$ cat src/rtl/mux_sel_arbiter.sv
// mux_sel_arbiter
// Two-requester round-robin arbiter that drives the select of a downstream
// 2:1 mux and qualifies its output with a valid flag. A hold limit bounds
// how many accepted beats one source may take while the other is waiting.
// HOLD_MAX must lie in 1 .. 2**CNT_W-1.

module mux_sel_arbiter #(
    parameter int HOLD_MAX = 4,
    parameter int CNT_W    = 3
) (
    input  logic clk,
    input  logic rst_n,
    input  logic req0,
    input  logic req1,
    input  logic ready,
    output logic S,
    output logic gnt0,
    output logic gnt1,
    output logic valid
);

    typedef enum logic [1:0] {
        IDLE,
        GNT0,
        GNT1
    } state_t;

    localparam logic [CNT_W-1:0] HOLD_LAST = CNT_W'(HOLD_MAX - 1);

    state_t           state;
    state_t           next_state;
    logic [CNT_W-1:0] hold_cnt;
    logic [CNT_W-1:0] next_cnt;
    logic             last_winner;
    logic             next_last;
    logic             beat;
    logic             at_limit;

    // A beat is an accepted transfer; valid is registered, so this has no
    // combinational path from inputs to outputs.
    assign beat     = valid & ready;
    assign at_limit = (hold_cnt == HOLD_LAST);

    // Next-state, hold-counter and fairness bookkeeping for the grant FSM.
    always_comb begin
        next_state = state;
        next_cnt   = hold_cnt;
        next_last  = last_winner;

        if (beat && !at_limit) begin
            next_cnt = hold_cnt + 1'b1;
        end

        case (state)
            IDLE: begin
                if (req0 && req1) begin
                    next_state = last_winner ? GNT0 : GNT1;
                end else if (req0) begin
                    next_state = GNT0;
                end else if (req1) begin
                    next_state = GNT1;
                end
            end

            GNT0: begin
                if (!req0) begin
                    next_state = req1 ? GNT1 : IDLE;
                    next_last  = 1'b0;
                    next_cnt   = '0;
                end else if (beat && at_limit && req1) begin
                    next_state = GNT1;
                    next_last  = 1'b0;
                    next_cnt   = '0;
                end
            end

            GNT1: begin
                if (!req1) begin
                    next_state = req0 ? GNT0 : IDLE;
                    next_last  = 1'b1;
                    next_cnt   = '0;
                end else if (beat && at_limit && req0) begin
                    next_state = GNT0;
                    next_last  = 1'b1;
                    next_cnt   = '0;
                end
            end

            default: begin
                next_state = IDLE;
                next_cnt   = '0;
            end
        endcase
    end

    // State register with outputs decoded from the next state, so the mux
    // select, both grants and valid all change together on one edge.
    always_ff @(posedge clk or negedge rst_n) begin
        if (!rst_n) begin
            state       <= IDLE;
            hold_cnt    <= '0;
            last_winner <= 1'b1;
            S           <= 1'b0;
            gnt0        <= 1'b0;
            gnt1        <= 1'b0;
            valid       <= 1'b0;
        end else begin
            state       <= next_state;
            hold_cnt    <= next_cnt;
            last_winner <= next_last;
            S           <= (next_state == GNT1);
            gnt0        <= (next_state == GNT0);
            gnt1        <= (next_state == GNT1);
            valid       <= (next_state != IDLE);
        end
    end

endmodule
$ cat config.mk
export PLATFORM = ihp-sg13g2
export DESIGN_NAME = mux_sel_arbiter
export DESIGN_NICKNAME = d
export VERILOG_FILES = /design/src/rtl/mux_sel_arbiter.sv
export SDC_FILE = /design/constraint.sdc
export NUM_CORES = 1
export LEC_CHECK = 0
export BUFFER_PORTS_ARGS = -buffer_cell sg13g2_buf_2
export CELL_PAD_IN_SITES_DETAIL_PLACEMENT = 1
export CELL_PAD_IN_SITES_GLOBAL_PLACEMENT = 1
export CORE_AREA = 18 18 81 84
export CTS_BUF_LIST = sg13g2_buf_4 sg13g2_buf_8
export DETAILED_ROUTE_END_ITERATION = 16
export DIE_AREA = 0 0 99 102
export GPL_TIMING_DRIVEN = 1
export PLACE_DENSITY_LB_ADDON = 0.1
export SYNTH_ARGS = -nofsm -noshare
export SYNTH_HDL_FRONTEND = slang
export SYNTH_SLANG_ARGS = --single-unit
$ cat constraint.sdc
create_clock -name clk -period 0.8 [get_ports clk]
set_input_delay 0.08 -clock clk [delete_from_list [all_inputs] [get_ports clk]]
set_output_delay 0.08 -clock clk [all_outputs]
set_load 0.005 [all_outputs]
# Yosys cells after proc, flatten, opt, wreduce, memory -nomap -nowiden
# Index checks and enable logic that the tools add are counted.
classes:
  muxes: 22
  add_sub_neg: 1
  bitwise_logic: 1
  n_eq_ne: 7
  n_reduce_logical: 10
op_table:
  columns: ["operator", "n"]
  rows:
  - ["$mux W2", 9]
  - ["$mux W3", 5]
  - ["$pmux W3 S3", 1]
  - ["$ne A3 B3 Y1 const B", 2]
  - ["$pmux W2 S3", 1]
  - ["$logic_and A1 B1 Y1", 5]
  - ["$mux W1", 5]
  - ["$eq A2 B1 Y1 const B", 2]
  - ["$eq A2 B2 Y1 const B", 2]
  - ["$reduce_bool A2 Y1", 2]
  - ["$add A3 B1 Y3 const B", 1]
  - ["$eq A3 B2 Y1 const B", 1]
  - ["$reduce_and A3 Y1", 1]
  - ["$logic_not A2 Y1", 1]
  - ["$pmux W1 S2", 1]
  - ["$and A1 B1 Y1", 1]
  - ["$logic_not A1 Y1", 1]
totals:
  out_inout_bits: 4
  register_bits: 9
  in_bits: 5

# Depth between registers and ports, before layout
# Gate-level depths: netlist (run 1).
logic_depth:
  depth_word: 7
  mapped_depth: 3

# Worst setup path after synthesis (run 1)
# No wires, ideal clock.
synth_path:
  path_kind: "register to register"
  start: "register valid"
  end: "register hold_cnt[0]"
  path_slack_ns: 0.101
  arrival_ns: 0.573
  t_required_ns: 0.673
  stages_incl_launch_ff: 4
  n_path_buf: 0
  cell_sequence: "dfrbpq_1 -> nand3_1 -> nor3_1 -> nor4_1"
synth_between:
  elab_chain_cells: 6
  word_cells_on_any_way: 11
synth_rtl:
  columns: ["element", "line_no", "rtl"]
  rows:
  - ["start, declared", "19", "output logic valid"]
  - ["start signal, assigned", "114", "valid <= (next_state != IDLE);"]
  - ["$and A1 B1 Y1 (*)", "41", "assign beat = valid & ready;"]
  - ["$logic_and A1 B1 Y1, on equally long branches", "50, 70, 82", null]
  - ["$mux W3, or another cell as far along", "50", "if (beat && !at_limit) begin"]
  - ["$mux W3, on equally long branches", "82, 70", null]
  - ["$mux W3, on equally long branches", "78, 66", null]
  - ["$pmux W3 S3 (*)", "54", "case (state)"]
  - ["net next_cnt[0]", "33", "logic [CNT_W-1:0] next_cnt;"]
  - ["end signal, assigned", "109", "hold_cnt <= next_cnt;"]
  - ["end, declared", "32", "logic [CNT_W-1:0] hold_cnt;"]
# The timed path passes the listed nets; every way through them passes the cells marked *.
# A chain may end at the register's enable or synchronous reset.

# Worst setup path in the final report (run 1)
layout_path:
  start: "register hold_cnt[1]"
  end: "register last_winner"
layout_between:
  elab_chain_cells: 5
  word_cells_on_any_way: 7
layout_rtl:
  columns: ["element", "line_no", "rtl"]
  rows:
  - ["$eq A3 B2 Y1 (*)", "42", "assign at_limit = (hold_cnt == HOLD_LAST);"]
  - ["$logic_and A1 B1 Y1 (*)", "70, 82", null]
  - ["$logic_and A1 B1 Y1, on equally long branches", "82, 70", null]
  - ["$ne A3 B3 Y1 (no line)", null, null]
  - ["$reduce_and A3 Y1 (no line) (*)", null, null]
  - ["end signal, assigned", "110", "last_winner <= next_last;"]
  - ["end, declared", "34", "logic last_winner;"]
# Mark *: on every way between the ends. The rest lies on a longest branch, timed or not.

==> flow_summary.json, run 1 <==
{
  "status": "completed",
  "synth-seq-cells": 7,
  "finish.utilization": 0.2489,
  "synth_area_leaders": "dfrbpq_1 (47%), nor4_1 (10%), nand2_1 (4.9%)",
  "whs_endpoint": "gnt0",
  "synth_area_per_cell_sq_um": 14.73,
  "ir_worst_vdd_uv": 2612,
  "initial_utilization": 0.1837,
  "crit_path_end_kind": "flop",
  "dp_slack_ps": -29.39,
  "power.density_nw_per_um2": 1127,
  "first_pass_iters": 2,
  "route.metal4.wl_microns": 24,
  "yosysTopAreaCellShare": 0.4656,
  "grt_pass1_wl_microns": 3038,
  "slew_violations": 0,
  "min-delay-start": "req0",
  "critical-path-top-cell-by-count": "nand4_1",
  "synth.distinct_cells": 18,
  "holdBufCountCts": 0,
  "cp.arrival_ps": 790,
  "antenna_found_initial": 0,
  "setup_violations": 0,
  "htree_levels": 1,
  "vias": 447,
  "drtIter0Drc": 13,
  "synth-seq-area-share": 0.4656,
  "first_global_vias": 489,
  "clock_sinks": 7,
  "via_per_inst": 6.041,
  "rrSetupSlack_ps": 50,
  "power_uw": 1124,
  "overflow": 0,
  "ios": 9,
  "fin_crit_sh": 0.9354,
  "wl_metal3_microns": 854,
  "clkLatencyLatePin_ps": 160,
  "drv_fanout": 0,
  "synth_common_cells": "dfrbpq_1 (7), nor4_1 (7), inv_1 (5), nand2_1 (5)",
  "path_cells": "nor2b_2 -> buf_1 -> nand4_1 -> nand4_1",
  "path_class": "reg2reg",
  "fin_nets": 80,
  "grt_usage": 0.02847,
  "synth_area_sq_um": 736.6,
  "dpl.hpwl_microns": 1475,
  "tightest_slew_ps": 174.2,
  "cp-start-kind": "flop",
  "cts_tree": "done",
  "cts-root-buf": "buf_4",
  "reg2reg_to": "last_winner",
  "hold_class": "in2reg",
  "clkTransAtPathRegs_ps": 40,
  "die_x_microns": 99,
  "setup_tns_ps": 0,
  "area_delta_synth_final_pct": 35.47,
  "period_needed_ps": 748.3,
  "cpMaxStageDelayCell": "dfrbpq_1",
  "die_h_microns": 102,
  "diodes": 0,
  "grt_max_degree": 8,
  "drt-wirelength-per-cell_microns": 25.27,
  "route.detailed.drc": 0,
  "totalWireLength_microns": 1870,
  "ys.flop_type": "dfrbpq_1",
  "wl_metal2_microns": 991,
  "slew_headroom": 0.9305,
  "setup_slack_ps": 51.70,
  "r2r_start": "hold_cnt[1]",
  "crit_fanout": 4,
  "rsz0062_at_grt": "true",
  "reg2reg_depth": 4,
  "synth_nets": 55,
  "timing.fmax_ghz": 1.336,
  "max-clock-path-buffers": 2,
  "rows": 17,
  "cp.required_ps": 840,
  "netlist_instances": 50,
  "leakage_uw": 0.1850,
  "taps": 0,
  "min_path_cells": 3,
  "port_buffers": 8,
  "cp_slowest_stage_delay_ps": 200,
  "hold_viol": 0,
  "drive_above_1_share": 0.2973,
  "synth_top_cell_by_area": "dfrbpq_1",
  "dieArea_sq_um": 10100,
  "ys.warnings.count": 1,
  "core_sq_um": 4010,
  "gp_congestion": 0.4785,
  "clock_skew_ps": 3.020,
  "ant_nets": 0,
  "cts_buffers": 3,
  "drv_cap": 0
}
==> layout make-up <==
type	count	area [sq um]
Fill cell	315	3012
Timing Repair Buffer	21	181.4
Multi-Input combinational cell	37	391.9
Inverter	5	29.03
Clock buffer	3	43.55
Sequential cell	7	346.6
Clock inverter	1	5.443
==> through the flow <==
| step | hold WS, ps | instance area [sq um] | cells |
|---|---|---|---|
| 2_1_floorplan | 171.3 | 736.6 | 50 |
| 3_3_place_gp | 293.4 | 874.5 | 66 |
| 3_5_place_dp | 276.8 | 874.5 | 66 |
| 4_1_cts | 106.6 | 925.3 | 70 |
| 5_1_grt | 130.5 | 997.9 | 74 |
| 6_report | 118.6 | 997.9 | 74 |
==> worst max-delay path: cells and delay by family (launching register included) <==
kind                   cells  cell delay [ps]
AND/OR/NAND/NOR            3              330
flip-flops                 1              200
buffers and inverters      1               90
==> repair_timing <==
item / 4_1_cts / 5_1_grt
pin swaps: 0 / 4
endpoints found under the setup margin: 1 / 5
setup buffers: 0 / 4
gates resized for setup: 1 / 8
==> cell usage in the layout, fill, tap and decap left out, types with 3 or more instances in the layout <==
master | netlist | layout
buf_1 | 1 | 11
buf_2 | 0 | 8
nand2_1 | 5 | 5
inv_1 | 5 | 5
nor4_1 | 7 | 5
buf_4 | 0 | 5
dfrbpq_1 | 7 | 5
a21oi_1 | 3 | 3
a22oi_1 | 3 | 3
o21ai_1 | 3 | 3
==> cell families (layout without fill, tap and decap cells) <==
group / Yosys count / count (layout) / share of synthesized area
and+or+nand+nor: 28 / 28 / 0.3695
AOI/OAI and AO/OA: 9 / 9 / 0.1181
buffers and inverters: 6 / 30 / 0.04681
DFF: 7 / 7 / 0.4656
==> power breakdown <==
group          switching (uW)  internal, uW
Sequential               40.0           562
Clock                    87.6           141
Combinational             156           137
==> sequential cells by signal (all words and copies together) (netlist names) <==
name / count
gnt1: 1
last_winner: 1
hold_cnt: 3
gnt0: 1
valid: 1
==> how the worst max path moves through the flow <==
stage / start / endpoint / slack [ps] / depth (start not counted)
finish: hold_cnt[1] / last_winner / 50 / 4
global route: hold_cnt[1] / gnt1 / -10 / 3
CTS: hold_cnt[0] / gnt1 / 30 / 3
detailed placement: gnt1 / last_winner / -30 / 4
global placement: gnt1 / last_winner / 8 / 4
floorplan: valid / hold_cnt[0] / 100 / 3
==> routing by layer <==
layer | global-route usage | part of all wire
Metal2 | 0.07334 | 0.53
Metal3 | 0.04348 | 0.46
Metal4 | 0 | 0.013
Metal5 | 0 | 0
Note: power is estimated with default switching activity, not from simulation.
==> run 2, diff against run 1 <==
--- a/config.mk
+++ b/config.mk
@@ -13,7 +13,7 @@
 export DETAILED_ROUTE_END_ITERATION = 16
 export DIE_AREA = 0 0 99 102
 export GPL_TIMING_DRIVEN = 1
-export PLACE_DENSITY_LB_ADDON = 0.1
+export PLACE_DENSITY = 0.43
 export SYNTH_ARGS = -nofsm -noshare
 export SYNTH_HDL_FRONTEND = slang
 export SYNTH_SLANG_ARGS = --single-unit
==> run 2 against run 1 <==
Fmax shrank 2.3%. Worst hold slack worse by 11 ps. Core utilization rose by 0.36 points. First-iteration DRC count grew to 4.4 times the previous value. Via count is 3.4% lower. Critical endpoint is now gnt0. Power up 2.2%.
==> flow_summary.json, run 2 (synthesized netlist as in run 1, its figures left out) <==
{
  "cpMaxStageDelayCell": "dfrbpq_1",
  "worstSetupEndpoint": "gnt0",
  "slew_headroom": 0.9303,
  "cp.required_ps": 840,
  "final_area_sq_um": 1012,
  "grt_max_degree": 8,
  "antenna_found_initial": 0,
  "ant_nets": 0,
  "rows": 17,
  "final_cell_mix": "buf_2 (11), nand2_1 (5), inv_1 (5), buf_4 (5)",
  "overflow": 0,
  "path_buf_inv": 1,
  "r2r_start": "valid",
  "max-clock-path-buffers": 2,
  "reg2reg_depth": 4,
  "cp.arrival_ps": 810,
  "p_clk_frac": 0.200,
  "first_pass_iters": 3,
  "power_uw": 1149,
  "crit_fanout": 5,
  "taps": 0,
  "setup_violations": 0,
  "holdBufCountCts": 0,
  "dpl.hpwl_microns": 1389,
  "regMostFlops": "hold_cnt",
  "ios": 9,
  "port_buffers": 8,
  "seq_power_share": 0.530,
  "critical-path-top-cell-by-count": "nor4_1",
  "drt-wirelength-per-cell_microns": 26.03,
  "hold_class": "in2reg",
  "cts_buffers": 3,
  "power.share.switching": 0.2534,
  "reg2reg_to": "gnt0",
  "leakage_uw": 0.1838,
  "startpoint": "valid",
  "status": "completed",
  "grt_pass1_wl_microns": 2844,
  "p_switching_uw": 291.1,
  "setup_tns_ps": 0,
  "largest_reg_flops": 3,
  "p_comb_frac": 0.270,
  "die_x_microns": 99,
  "path_class": "reg2reg",
  "whs_ps": 107.7,
  "route.detailed.drc": 0,
  "crit_path_end_kind": "flop",
  "core_sq_um": 4010,
  "cpLargestDelayFamily": "simple AND/OR/NAND/NOR gates",
  "period_needed_ps": 765.8,
  "cts_tree": "done",
  "first_global_vias": 454,
  "ir_worst_vdd_uv": 11700,
  "via_per_inst": 6.085,
  "grt_usage": 0.02722,
  "cp_slowest_stage_delay_ps": 190,
  "drv_cap": 0,
  "final_common_cell": "buf_2",
  "power.density_nw_per_um2": 1135,
  "drive_above_1_share": 0.3944,
  "dpl_cell_area_sq_um": 887.2,
  "clkTransAtPathRegs_ps": 30,
  "clock_sinks": 7,
  "wl_metal2_microns": 1011,
  "slew_violations": 0,
  "clkLatencyLatePin_ps": 160,
  "cts-root-buf": "buf_4",
  "vias": 432,
  "cp.depth": 4,
  "wl_metal3_microns": 825,
  "initial_utilization": 0.1837,
  "route.metal4.wl_microns": 10,
  "gp_congestion": 0.4728,
  "drv_fanout": 0,
  "fin_crit_sh": 0.9573,
  "top_layer": "Metal4",
  "totalWireLength_microns": 1848,
  "htree_levels": 1,
  "rrSetupSlack_ps": 30,
  "area_delta_synth_final_pct": 37.44,
  "cp-start-kind": "flop",
  "power.internal_uw": 857.5,
  "path_cells": "nand3_1 -> buf_4 -> nor4_1 -> nor4_1",
  "tightest_slew_ps": 174.7,
  "rsz0062_at_grt": "true",
  "fin_nets": 77,
  "drtIter0Drc": 57,
  "die_h_microns": 102,
  "clock_skew_ps": 0.8809,
  "dieArea_sq_um": 10100,
  "hold_viol": 0,
  "fill_cells": 310,
  "diodes": 0,
  "timing.fmax_ghz": 1.306
}
## run 2: what timing repair did
action	CTS	global route
setup endpoints to repair	2	6
resized for setup	0	10
setup buffers	1	1
pin swaps	1	1
## run 2: layer usage
layer   up-vias  GRT usage
Metal1      230          -
Metal2      200    0.06817
Metal3        2    0.04311
Metal4        0          0
Metal5        -          0
## run 2: how the worst min path moves through the flow
stage,from,endpoint,slack (ps),cells past startpoint
4_1_cts,req0,gnt0,110,3
2_1_floorplan,req0,gnt0,170,2
3_3_place_gp,req0,gnt0,280,3
6_report,req0,gnt0,110,3
3_5_place_dp,req0,gnt0,280,3
5_1_grt,req0,gnt0,120,3
## run 2: tightest hold or removal path: stages
cell	delay (ps)
buf_2	80
nand2_1	40
nor4_1	40
## run 2: power by group through the flow
| stage | sequential [uW] | clock (uW) | combinational, uW |
|---|---|---|---|
| final | 609 | 230 | 310 |
| after global routing | 613 | 255 | 341 |
| after CTS | 598 | 239 | 274 |
| after detailed placement | 602 | 0 | 268 |
| after global placement | 603 | 0 | 271 |
| after floorplan | 600 | 0 | 130 |
## run 2: final cells by class
| type | instances | area, sq um | area share |
|---|---|---|---|
| Clock buffer | 3 | 43.55 | 0.04301 |
| Clock inverter | 1 | 5.443 | 0.005376 |
| Inverter | 5 | 29.03 | 0.02867 |
| Multi-Input combinational cell | 37 | 404.6 | 0.3996 |
| Sequential cell | 7 | 348.4 | 0.3441 |
| Timing Repair Buffer | 18 | 181.4 | 0.1792 |
## run 2: stage by stage
stage               setup WS [ps]  utilization  cells
global route               -14.96       0.2525     71
detailed placement         -2.435       0.2213     65
global placement            8.060       0.2213     65
CTS                        -4.452       0.2353     70
floorplan                   100.7            -     50
finish                      34.16       0.2525     71
==> run 3, diff against run 2 <==
--- a/config.mk
+++ b/config.mk
@@ -6,14 +6,12 @@
 export NUM_CORES = 1
 export LEC_CHECK = 0
 export BUFFER_PORTS_ARGS = -buffer_cell sg13g2_buf_2
-export CELL_PAD_IN_SITES_DETAIL_PLACEMENT = 1
-export CELL_PAD_IN_SITES_GLOBAL_PLACEMENT = 1
 export CORE_AREA = 18 18 81 84
 export CTS_BUF_LIST = sg13g2_buf_4 sg13g2_buf_8
 export DETAILED_ROUTE_END_ITERATION = 16
 export DIE_AREA = 0 0 99 102
 export GPL_TIMING_DRIVEN = 1
-export PLACE_DENSITY = 0.43
+export PLACE_DENSITY = 0.36
 export SYNTH_ARGS = -nofsm -noshare
 export SYNTH_HDL_FRONTEND = slang
 export SYNTH_SLANG_ARGS = --single-unit
==> run 3 against run 2 <==
The flow now finishes with violations (setup timing). Die area did not move. Core utilization shrank 0.72 points. Final area decreased by 2.9%. Sequential share of layout area rose by 0.46 points. Clock power hardly changed. First-iteration DRC count fell by 42%. Register-to-register slack worse by 70 ps. Clock skew rose by 0.71 ps. Power down 2.8%. Fmax fell by 8.5%. Via count increased by 0.69%. Critical endpoint is now gnt1. Largest cell class unchanged. Largest power group unchanged.
==> flow_summary.json, run 3 (synthesized netlist as in run 1, its figures left out) <==
{
  "status": "finished with violations",
  "violations": "setup timing",
  "cp_slowest_stage_delay_ps": 220,
  "power_uw": 1116,
  "reg2reg_depth": 4,
  "rows": 17,
  "via_per_inst": 6.127,
  "drv_cap": 0,
  "ant_nets": 0,
  "clkLatencyLatePin_ps": 160,
  "ios": 9,
  "cts_setup_buffers": 0,
  "path_cells": "nand3_1 -> buf_4 -> nor4_1 -> nor4_2",
  "grt_pass1_wl_microns": 2671,
  "cts_buffers": 3,
  "holdBufCountCts": 0,
  "path_class": "reg2reg",
  "final_common_cell": "buf_2",
  "finish.utilization": 0.2452,
  "diodes": 0,
  "final_cells": 71,
  "whs_endpoint": "gnt0",
  "cp.required_ps": 840,
  "route.detailed.drc": 0,
  "min-delay-start": "req0",
  "final_cell_mix": "buf_2 (10), dfrbpq_1 (7), inv_1 (6), buf_1 (6)",
  "gp_congestion": 0.4510,
  "reg2reg_to": "gnt1",
  "power.internal_uw": 844.1,
  "power.density_nw_per_um2": 1135,
  "overflow": 0,
  "dp.cells": 67,
  "grt_max_degree": 9,
  "hold_class": "in2reg",
  "setup_slack_ps": -37.20,
  "slew_violations": 0,
  "crit_path_end_kind": "flop",
  "largest_reg_flops": 3,
  "p_switching_uw": 272.0,
  "timing.fmax_ghz": 1.194,
  "cp-start-kind": "flop",
  "crit_fanout": 5,
  "drt-wirelength-per-cell_microns": 23.83,
  "leakage_uw": 0.1898,
  "regMostFlops": "hold_cnt",
  "port_buffers": 8,
  "slew_headroom": 0.9054,
  "period_needed_ps": 837.2,
  "max-clock-path-buffers": 2,
  "first_global_vias": 432,
  "p_comb_frac": 0.268,
  "clock_skew_ps": 1.591,
  "dieArea_sq_um": 10100,
  "dpl.hpwl_microns": 1311,
  "drive_above_1_share": 0.2958,
  "area_delta_synth_final_pct": 33.50,
  "ir_worst_vdd_uv": 1603,
  "cts-root-buf": "buf_4",
  "seq_power_share": 0.527,
  "power.share.switching": 0.2436,
  "fill_cells": 298,
  "core_sq_um": 4010,
  "rrSetupSlack_ps": -40,
  "drv_fanout": 0,
  "clock_sinks": 7,
  "die_h_microns": 102,
  "hold_viol": 0,
  "initial_utilization": 0.1837,
  "fin_nets": 77,
  "cpMaxStageDelayCell": "nor4_1",
  "vias": 435,
  "r2r_start": "valid",
  "htree_levels": 1,
  "fin_crit_sh": 1.046,
  "first_pass_iters": 4,
  "antenna_found_initial": 0,
  "cp.arrival_ps": 880,
  "die_x_microns": 99,
  "grt_usage": 0.02576,
  "cts_resized": 0,
  "rsz0062_at_grt": "true",
  "drtIter0Drc": 33,
  "taps": 0,
  "clkTransAtPathRegs_ps": 30,
  "cts_tree": "done",
  "setup_violations": 1,
  "p_clk_frac": 0.205,
  "min_path_cells": 3,
  "totalWireLength_microns": 1692,
  "tightest_slew_ps": 237.1
}
run 3: worst max path at each step:
stage                      startpoint          end  slack [ps]
after global routing            valid         gnt1         -70
after global placement    hold_cnt[2]  hold_cnt[0]          30
after floorplan                 valid  hold_cnt[0]         100
final                           valid         gnt1         -40
after detailed placement         gnt0  hold_cnt[0]          40
after CTS                        gnt0  hold_cnt[0]          30
run 3: worst max-delay path, delay by kind of cell (launching register included):
family                 cells  cell delay (ps)
buffers and inverters      1              110
DFF                        1              200
and+or+nand+nor            3              400
run 3: per-stage QoR:
stage	hold slack [ps]	TNS, ps	cell area (sq um)	setup WS [ps]
floorplan	171.3	0	736.6	100.7
global placement	281.2	0	899.9	26.18
detailed placement	278.3	0	899.9	43.64
CTS	105.0	0	948.9	33.07
global route	130.2	-104.6	983.4	-69.75
finish	108.5	-37.20	983.4	-37.20
run 3: area by class of cell:
cell class	instances	area [sq um]	area share
Timing Repair Buffer	18	172.4	0.1753
Clock inverter	1	5.443	0.005535
Multi-Input combinational cell	37	391.9	0.3985
Clock buffer	3	43.55	0.04428
Inverter	5	27.22	0.02768
Sequential cell	7	342.9	0.3487
run 3: routing by layer:
layer   vias to the layer above  wire (microns)  track usage
Metal4                        0              29            0
Metal1                      230               -            -
Metal2                      197             965      0.07052
Metal5                        -               0            0
Metal3                        8             697      0.03605
run 3: power groups by stage:
stage	Sequential, uW	Clock (uW)	Combinational (uW)
floorplan	600	0	130
global placement	594	0	285
detailed placement	592	0	281
CTS	589	236	282
global route	595	249	340
finish	588	229	299
